### src/rtl/blk_mem_arbiter_if.sv
// blk_mem_arbiter_if: cache-requester and memory-model signals of the block arbiter.
// The slave modport is the arbiter's view, and master is the surrounding system.
interface blk_mem_arbiter_if;
    logic         i_req;
    logic         i_done;
    logic [255:0] i_block;
    logic         d_rd_req;
    logic         d_wr_req;
    logic [255:0] d_wr_block;
    logic         d_done;
    logic [255:0] d_block;
    logic         iBlkRead;
    logic [255:0] block_read_fIM;
    logic         block_read_fIM_valid;
    logic         dBlkRead;
    logic         dBlkWrite;
    logic [255:0] block_write_2DM;
    logic [255:0] block_read_fDM;
    logic         block_read_fDM_valid;
    logic         block_write_fDM_valid;
    logic         sys_hold;
    logic         busy;
    logic         timeout_err;

    modport slave (
        input  i_req, d_rd_req, d_wr_req, d_wr_block, block_read_fIM, block_read_fIM_valid,
               block_read_fDM, block_read_fDM_valid, block_write_fDM_valid, sys_hold,
        output i_done, i_block, d_done, d_block, iBlkRead, dBlkRead, dBlkWrite,
               block_write_2DM, busy, timeout_err
    );

    modport master (
        output i_req, d_rd_req, d_wr_req, d_wr_block, block_read_fIM, block_read_fIM_valid,
               block_read_fDM, block_read_fDM_valid, block_write_fDM_valid, sys_hold,
        input  i_done, i_block, d_done, d_block, iBlkRead, dBlkRead, dBlkWrite,
               block_write_2DM, busy, timeout_err
    );
endinterface

### src/rtl/blk_mem_arbiter.sv
// blk_mem_arbiter: serializes I-cache fills and D-cache fills/writebacks onto one memory block port.
// Optional ARB_TIMEOUT_EN adds a grant-state wait counter that aborts with a sticky timeout_err.
module blk_mem_arbiter #(
    parameter int STARVE_LIMIT = 4
`ifdef ARB_TIMEOUT_EN
    , parameter int MAX_WAIT = 64
`endif
) (
    input logic CLK,
    input logic RESET,
    blk_mem_arbiter_if.slave bus
);
    typedef enum logic [2:0] {IDLE, G_I, G_DRD, G_DWR, DONE} state_t;
    localparam int SW = $clog2(STARVE_LIMIT + 1);

    state_t        state_q, state_d;
    logic [SW-1:0] starve_q, starve_d;
    logic          gnt_i_q;
    logic [255:0]  i_block_q, d_block_q, wr_q;
    logic          grant, hit, tmo, i_ok, starved;

    assign grant   = state_q inside {G_I, G_DRD, G_DWR};
    assign hit     = (state_q == G_I && bus.block_read_fIM_valid) ||
                     (state_q == G_DRD && bus.block_read_fDM_valid) ||
                     (state_q == G_DWR && bus.block_write_fDM_valid);
    assign i_ok    = bus.i_req && !bus.sys_hold;
    assign starved = starve_q == SW'(STARVE_LIMIT);

`ifdef ARB_TIMEOUT_EN
    logic [6:0] wait_q;
    logic       err_q;
    assign tmo = grant && wait_q == 7'(MAX_WAIT - 1);
    always_ff @(posedge CLK) begin
        if (RESET) begin
            wait_q <= '0;
            err_q  <= 1'b0;
        end else begin
            wait_q <= (grant && !hit) ? wait_q + 7'd1 : '0;
            err_q  <= err_q | (tmo && !hit);
        end
    end
    assign bus.timeout_err = err_q;
`else
    assign tmo = 1'b0;
    assign bus.timeout_err = 1'b0;
`endif

    always_comb begin
        state_d  = state_q;
        starve_d = starve_q;
        unique case (state_q)
            IDLE: begin
                state_d  = (i_ok && starved) ? G_I :
                           bus.d_wr_req      ? G_DWR :
                           bus.d_rd_req      ? G_DRD :
                           i_ok              ? G_I : IDLE;
                starve_d = (!bus.i_req || state_d == G_I) ? '0 :
                           (state_d != IDLE && !starved) ? starve_q + 1'b1 : starve_q;
            end
            G_I, G_DRD, G_DWR: state_d = (hit || tmo) ? DONE : state_q;
            default: state_d = IDLE;
        endcase
    end

    always_ff @(posedge CLK) begin
        if (RESET) begin
            state_q   <= IDLE;
            starve_q  <= '0;
            gnt_i_q   <= 1'b0;
            i_block_q <= '0;
            d_block_q <= '0;
            wr_q      <= '0;
        end else begin
            state_q  <= state_d;
            starve_q <= starve_d;
            if (state_q == IDLE) gnt_i_q <= state_d == G_I;
            if (state_q == IDLE && state_d == G_DWR) wr_q <= bus.d_wr_block;
            if (state_q == G_I && bus.block_read_fIM_valid) i_block_q <= bus.block_read_fIM;
            if (state_q == G_DRD && bus.block_read_fDM_valid) d_block_q <= bus.block_read_fDM;
        end
    end

    assign bus.iBlkRead        = state_q == G_I;
    assign bus.dBlkRead        = state_q == G_DRD;
    assign bus.dBlkWrite       = state_q == G_DWR;
    assign bus.i_done          = state_q == DONE && gnt_i_q;
    assign bus.d_done          = state_q == DONE && !gnt_i_q;
    assign bus.busy            = state_q != IDLE;
    assign bus.i_block         = i_block_q;
    assign bus.d_block         = d_block_q;
    assign bus.block_write_2DM = wr_q;
endmodule

### src/flat_wrapper.sv
// flat-port wrapper written by rule: the top's interface ports become plain ports
module blk_mem_arbiter_flat 
#(
    parameter int STARVE_LIMIT = 4

)
  (CLK, RESET, bus_i_req, bus_d_rd_req, bus_d_wr_req, bus_d_wr_block, bus_block_read_fIM, bus_block_read_fIM_valid, bus_block_read_fDM, bus_block_read_fDM_valid, bus_block_write_fDM_valid, bus_sys_hold, bus_i_done, bus_i_block, bus_d_done, bus_d_block, bus_iBlkRead, bus_dBlkRead, bus_dBlkWrite, bus_block_write_2DM, bus_busy, bus_timeout_err);
  blk_mem_arbiter_if bus_i ();
  input logic CLK;
  input logic RESET;
  input wire logic [$bits(bus_i.i_req)-1:0] bus_i_req;
  input wire logic [$bits(bus_i.d_rd_req)-1:0] bus_d_rd_req;
  input wire logic [$bits(bus_i.d_wr_req)-1:0] bus_d_wr_req;
  input wire logic [$bits(bus_i.d_wr_block)-1:0] bus_d_wr_block;
  input wire logic [$bits(bus_i.block_read_fIM)-1:0] bus_block_read_fIM;
  input wire logic [$bits(bus_i.block_read_fIM_valid)-1:0] bus_block_read_fIM_valid;
  input wire logic [$bits(bus_i.block_read_fDM)-1:0] bus_block_read_fDM;
  input wire logic [$bits(bus_i.block_read_fDM_valid)-1:0] bus_block_read_fDM_valid;
  input wire logic [$bits(bus_i.block_write_fDM_valid)-1:0] bus_block_write_fDM_valid;
  input wire logic [$bits(bus_i.sys_hold)-1:0] bus_sys_hold;
  output wire logic [$bits(bus_i.i_done)-1:0] bus_i_done;
  output wire logic [$bits(bus_i.i_block)-1:0] bus_i_block;
  output wire logic [$bits(bus_i.d_done)-1:0] bus_d_done;
  output wire logic [$bits(bus_i.d_block)-1:0] bus_d_block;
  output wire logic [$bits(bus_i.iBlkRead)-1:0] bus_iBlkRead;
  output wire logic [$bits(bus_i.dBlkRead)-1:0] bus_dBlkRead;
  output wire logic [$bits(bus_i.dBlkWrite)-1:0] bus_dBlkWrite;
  output wire logic [$bits(bus_i.block_write_2DM)-1:0] bus_block_write_2DM;
  output wire logic [$bits(bus_i.busy)-1:0] bus_busy;
  output wire logic [$bits(bus_i.timeout_err)-1:0] bus_timeout_err;
  assign bus_i.i_req = bus_i_req;
  assign bus_i.d_rd_req = bus_d_rd_req;
  assign bus_i.d_wr_req = bus_d_wr_req;
  assign bus_i.d_wr_block = bus_d_wr_block;
  assign bus_i.block_read_fIM = bus_block_read_fIM;
  assign bus_i.block_read_fIM_valid = bus_block_read_fIM_valid;
  assign bus_i.block_read_fDM = bus_block_read_fDM;
  assign bus_i.block_read_fDM_valid = bus_block_read_fDM_valid;
  assign bus_i.block_write_fDM_valid = bus_block_write_fDM_valid;
  assign bus_i.sys_hold = bus_sys_hold;
  assign bus_i_done = bus_i.i_done;
  assign bus_i_block = bus_i.i_block;
  assign bus_d_done = bus_i.d_done;
  assign bus_d_block = bus_i.d_block;
  assign bus_iBlkRead = bus_i.iBlkRead;
  assign bus_dBlkRead = bus_i.dBlkRead;
  assign bus_dBlkWrite = bus_i.dBlkWrite;
  assign bus_block_write_2DM = bus_i.block_write_2DM;
  assign bus_busy = bus_i.busy;
  assign bus_timeout_err = bus_i.timeout_err;
  blk_mem_arbiter #(.STARVE_LIMIT(STARVE_LIMIT)) u_core (.CLK(CLK), .RESET(RESET), .bus(bus_i));
endmodule
### config.mk
export PLATFORM = ihp-sg13g2
export DESIGN_NAME = blk_mem_arbiter_flat
export DESIGN_NICKNAME = d
export VERILOG_FILES = /design/src/rtl/blk_mem_arbiter_if.sv /design/src/rtl/blk_mem_arbiter.sv /design/src/flat_wrapper.sv
export SDC_FILE = /design/constraint.sdc
export NUM_CORES = 2
export LEC_CHECK = 0
export ABC_AREA = 1
export BUFFER_PORTS_ARGS = -buffer_cell sg13g2_buf_2
export CAP_MARGIN = 20
export CORE_AREA = 20 20 510 513
export CTS_CLUSTER_SIZE = 5
export DETAILED_ROUTE_END_ITERATION = 10
export DIE_AREA = 0 0 530 533
export GPL_TIMING_DRIVEN = 0
export PLACE_DENSITY = 0.5
export REMOVE_ABC_BUFFERS = 1
export SLEW_MARGIN = 25
export SYNTH_ARGS = -nofsm -noshare
export SYNTH_HDL_FRONTEND = slang
export SYNTH_SLANG_ARGS = --single-unit
### constraint.sdc
create_clock -name CLK -period 1.7 [get_ports CLK]
set_input_delay 0.34 -clock CLK [delete_from_list [all_inputs] [get_ports CLK]]
set_output_delay 0.34 -clock CLK [all_outputs]
set_load 0.03 [all_outputs]
; ---- Word-level counts from Yosys, hierarchy flattened
; Index checks and enable logic that the tools add are counted.
[classes]
n_addsub = 1
mux = 8
eq_ne = 8
n_reduce_logical = 22
[ops]
columns = operator, count
row1 = 2-to-1 mux 3 bit, 6
row2 = "== test 3 x 1 -> 1 bit, second input constant", 3
row3 = "== test 3 x 2 -> 1 bit, second input constant", 3
row4 = logical AND 1 bit, 9
row5 = "== test 3 bit, second input constant", 2
row6 = one-hot mux 3 bit (2 select lines), 1
row7 = nonzero test 3 bit, 2
row8 = zero test 1 bit, 4
row9 = "adder 3 x 1 -> 3 bit, second input constant", 1
row10 = zero test 3 bit, 1
row11 = logical OR 1 bit, 3
row12 = OR reduction 3 bit, 1
row13 = AND reduction 2 bit, 1
row14 = nonzero test 2 bit, 1
row15 = 2-to-1 mux 1 bit, 1
[totals]
ff_bits = 775
in_bits = 777

; ---- Longest topological paths before layout
[logic_depth]
depth_word = 10
depth_mapped = 15

; ---- Worst setup path after synthesis
; Ideal clock, no wire load.
[synth_timing]
kind = reg2reg
startpoint = reg u_core.state_q[0]
endpoint = reg u_core.wr_q[0] (netlist: u_core.bus.block_write_2DM[0])
stages_incl_launch_ff = 15
setup_slack_ps = 316
n_path_buf = 6
period_less_slack_ps = 1384
arrival_time_ps = 1266
required_time_ps = 1582
setup_ps = 118
cell_sequence = dfrbpq_1 -> buf_8 -> inv_2 -> nor3_2 -> nand2_1 -> buf_4 -> nand3_1 -> nand2_2 -> buf_8 -> nand2_2 -> buf_8 -> buf_16 -> buf_16 -> nand2b_2 -> nor2b_1
[synth_between]
elab_chain_cells = 8
[synth_lines]
columns = item, line
row1 = from (decl), blk_mem_arbiter.sv:16  ; state_t state_q, state_d;
row2 = from (signal assigned), blk_mem_arbiter.sv:74  ; state_q <= state_d;
row3 = == test 3 x 1 -> 1 bit *, n/a
row4 = named net bus_iBlkRead, flat_wrapper.sv:25  ; output wire logic [$bits(bus_i.iBlkRead)-1:0] bus_iBlkRead;
row5 = logical AND 1 bit, blk_mem_arbiter.sv:23  ; assign hit = (state_q == G_I && bus.block_read_fIM_valid) ||
row6 = logical OR 1 bit, blk_mem_arbiter.sv:23
row7 = logical OR 1 bit, blk_mem_arbiter.sv:24  ; (state_q == G_DRD && bus.block_read_fDM_valid) ||
row8 = 2-to-1 mux 3 bit, blk_mem_arbiter.sv:60  ; G_I, G_DRD, G_DWR: state_d = (hit || tmo) ? DONE : state_q;
row9 = one-hot mux 3 bit (2 select lines) *, blk_mem_arbiter.sv:51  ; unique case (state_q)
row10 = == test 3 x 2 -> 1 bit *, blk_mem_arbiter.sv:77  ; if (state_q == IDLE && state_d == G_DWR) wr_q <= bus.d_wr_block;
row11 = logical AND 1 bit *, blk_mem_arbiter.sv:77
row12 = to (signal assigned), blk_mem_arbiter.sv:77
row13 = to (decl), blk_mem_arbiter.sv:19  ; logic [255:0] i_block_q, d_block_q, wr_q;
; The timed path passes the listed nets; every way through them passes the cells marked *.
; A chain may end at the register's enable or synchronous reset.

; ---- Worst setup path in the final report
[layout_timing]
startpoint = reg u_core.state_q[0]
endpoint = reg u_core.wr_q[172] (netlist: u_core.bus.block_write_2DM[172])
[layout_between]
elab_chain_cells = 8
[layout_lines]
columns = item, line
row1 = == test 3 x 1 -> 1 bit / == test 3 x 2 -> 1 bit (equally long branches), n/a
row2 = logical AND 1 bit (on tied branches), "blk_mem_arbiter.sv:23, blk_mem_arbiter.sv:24"
row3 = logical OR 1 bit, blk_mem_arbiter.sv:23
row4 = logical OR 1 bit, blk_mem_arbiter.sv:24
row5 = 2-to-1 mux 3 bit, blk_mem_arbiter.sv:60
row6 = one-hot mux 3 bit (2 select lines), blk_mem_arbiter.sv:51
row7 = == test 3 x 2 -> 1 bit, blk_mem_arbiter.sv:77
row8 = logical AND 1 bit *, blk_mem_arbiter.sv:77
; Mark *: on every way between the ends. The rest lies on a longest branch, timed or not.

==> run metrics <==
initial antenna violation count 22; crit path DAT 2.21 ns; Worst path slowest cell dfrbpq_2; CTS buffer count 204; clock skew 0.0144 ns; share of the clock period used by the worst path 111%; Area Overhead vs Synth 58.9%; warning count from the yosys run 1; Worst Hold Class input pin to flip-flop; flop and latch count out of synthesis 775; Buffers on Ports 1550; Total Routing Usage GR 11.9%; post-synth cell types 27; status finished, violations left; final setup fails 256; clock insertion delay at the later pin of the skew report 0.42 ns; hpwl dp 225 mm; delay-heaviest family, CP buffers and inverters; RSZ-0062 raised after global routing true; min cycle time layout 1.89 ns; CTS tree done; vias in the first global route 38.0k; Multi-input gate area 19900 um2; Cell Count, Final, Fillers Out 7097; Worst Path Required 2.02 ns; CTS root buf buf_16; routed vias 36.6k; Worst slew margin 86.8%; total gr overflow 0; DRT Wirelength 271 mm; Layout fillers 14.7k; critical-path cell list buf_2 > nand3_1 > nor2b_1 > nor2_2 > nand3_1 > nand2_2 > buf_8 > buf_16 > buf_16 > buf_16 > nand2_2 > buf_8 > buf_16 > buf_16 > buf_16 > buf_16 > buf_8 > nand2b_2 > nor2b_1; static leakage 9.17 uW; WHS 0.0931 ns; row cnt 129; TAP cells 0; DRC 0; number of nets in the layout 7868; pre-CTS WS -2.82 ns; Most common cell on crit path buf_16; top_reg_cell synth dfrbpq_1; Starting DRT DRC Count 2088; WL/cell 38.2 um; drt first pass iters 5; Worst Path Max Fanout 8; share of cells above drive strength 1 31.7%; CTS clk-pin slew, worst paths 0.02 ns; pwr dens 684 nW/um2; Setup TNS -29.71 ns; Post-Syn Area per Cell 16.7 um2; cells after synthesis 3951; Vias/cell 5.16; WP buf/inv 11; RePlAce Congestion 0.679; # clock sinks 775; Initial Util 27.6%; clock buffer depth 4; Worst path max stage delay 0.21 ns; max-fanout violation count 1; die footprint 282000 um2; largest net degree at the start of global routing 17; Die Ht 533 um; Worst Tran Pin Value 0.330 ns; sequential fraction of the synthesis area 57.5%; Register Area 38000 um2; peak supply drop 24.7 mV; Fin. Hold Viols 0; first-pass GRT wire length 359 mm; total power 71700 uW; Max Clk Rate 0.528 GHz; Worst Setup End Kind flip-flop; crit start category flip-flop; failing checks max-fanout violations, negative setup slack; Final Max Tran Viols 0; Final ANT Viol Nets 0; Cells after DPL 6434; htree depth 5; Post-Syn Area 66000 um2; Die W 530 um; min setup slack post-route -0.195 ns; Top Ports 1552; max-cap violations 0; Core ar. 239000 um2; Worst Path Class, Setup flip-flop to flip-flop
-- path summary, 6_finish.rpt --
| path | startpoint | endpoint | slack (ns) | cells past startpoint |
|---|---|---|---|---|
| hold / removal | bus_block_read_fDM[247] | u_core.bus.d_block[247]$_SDFFE_PP0P_ | 0.09 | 3 |
| hold reg to reg | u_core.bus.i_block[184]$_SDFFE_PP0P_ | u_core.bus.i_block[184]$_SDFFE_PP0P_ | 0.28 | 2 |
| setup / recovery | u_core.state_q[0]$_SDFF_PP0_ | u_core.bus.block_write_2DM[172]$_SDFFE_PP0P_ | -0.19 | 19 |
| setup reg to reg | u_core.state_q[0]$_SDFF_PP0_ | u_core.bus.block_write_2DM[172]$_SDFFE_PP0P_ | -0.19 | 19 |
-- Yosys cell counts, types with 2 or more instances --
cell type	count	area [um2]
nand2_1	265	1920
nand3_1	259	2350
inv_1	777	4230
o21ai_1	514	4660
nand2b_2	240	3480
buf_8	14	330
nor2b_1	260	2360
a21oi_1	515	4670
nor2_1	12	87.1
buf_1	151	1100
nand2b_1	16	145
nand2_2	5	54.4
nor3_1	3	27.2
nor2_2	3	32.7
nor3_2	3	49.0
buf_16	27	1220
nor4_1	2	21.8
buf_2	55	499
dfrbpq_1	775	38000
buf_4	48	697
-- power breakdown --
part / switching [uW] / total (uW) / internal (uW)
clock: 7530 / 25400 / 17800
sequential: 982 / 29600 / 28600
combinational: 9130 / 16800 / 7620
-- flip-flops by register name (all words and copies together) (netlist names) --
register and cells:
u_core.bus.d_block 256, u_core.bus.i_block 256, u_core.starve_q 3, u_core.bus.block_write_2DM 256
u_core.gnt_i_q 1, u_core.state_q 3
-- cell families (layout without fill, tap and decap cells) --
logic type | count (synthesis) | after routing | synth area share [%]
buffers and inverters | 1074 | 3443 | 12.3
and+or+nand+nor | 1069 | 1069 | 16.0
AOI/OAI and AO/OA | 1030 | 1030 | 14.2
DFF | 775 | 775 | 57.5
other | 2 | 779 | 0.0220
xor gates and xnor gates | 1 | 1 | 0.0220
-- layout make-up --
cell class	instances	share of cell area, %
Antenna cell	3	0.0156
Clock buffer	209	9.04
Inverter	779	4.06
Multi-Input combinational cell	2100	19.0
Sequential cell	775	36.2
Tie cell	776	5.37
Timing Repair Buffer	2455	26.3
-- stage by stage --
step / utilization (%) / area [um2]
after detailed placement: 35.7 / 85100
after global placement: 34.3 / 81800
after global routing: 43.9 / 105000
final: 43.9 / 105000
after floorplan: - / 67800
after CTS: 43.3 / 103000
-- routing by layer --
metal   vias to the layer above  GRT usage (%)  wire length, um
Metal3                      776           21.6           137000
Metal2                    17300           26.1           127000
Metal4                       10          0.177             6670
Metal1                    18500              -                -
Metal5                        -         0.0131              176
-- repair_timing --
item                                    CTS  global route
resized for setup                       335           184
pin swaps                                15            18
setup buffers                            61            33
endpoints found under the hold margin   382             0
hold buffers                            378             0
endpoints found under the setup margin  743           427
-- cells in the final DEF (no fill, tap or decap), types with 4 or more instances in the layout --
cell type      Yosys  final
nand2b_1          16     16
a21oi_1          515    515
tiehi              1    775
o21ai_1          514    514
nand3_1          259    259
nor2b_1          260    251
buf_1            151    306
nor2b_2            0      9
dlygate4sd3_1      0    378
nand2_1          265    264
dfrbpq_1         775    772
buf_8             14     42
nand2_2            5      6
buf_4             48     48
nand2b_2         240    240
buf_2             55   1619
nor2_2             3      4
buf_16            27    271
nor2_1            12     11
inv_1            777    777
-- worst reg2reg max path, stage delays in order (launching register included) --
cell      delay [ns]
dfrbpq_2        0.21
buf_2           0.11
nand3_1         0.11
nor2b_1         0.17
nor2_2          0.08
nand3_1         0.07
nand2_2         0.06
buf_8           0.09
buf_16          0.08
buf_16          0.07
buf_16          0.07
nand2_2         0.10
buf_8           0.11
buf_16          0.07
buf_16          0.07
buf_16          0.07
buf_16          0.07
buf_8           0.06
nand2b_2        0.03
nor2b_1         0.06
No activity file was read; power rests on OpenSTA's default activity.
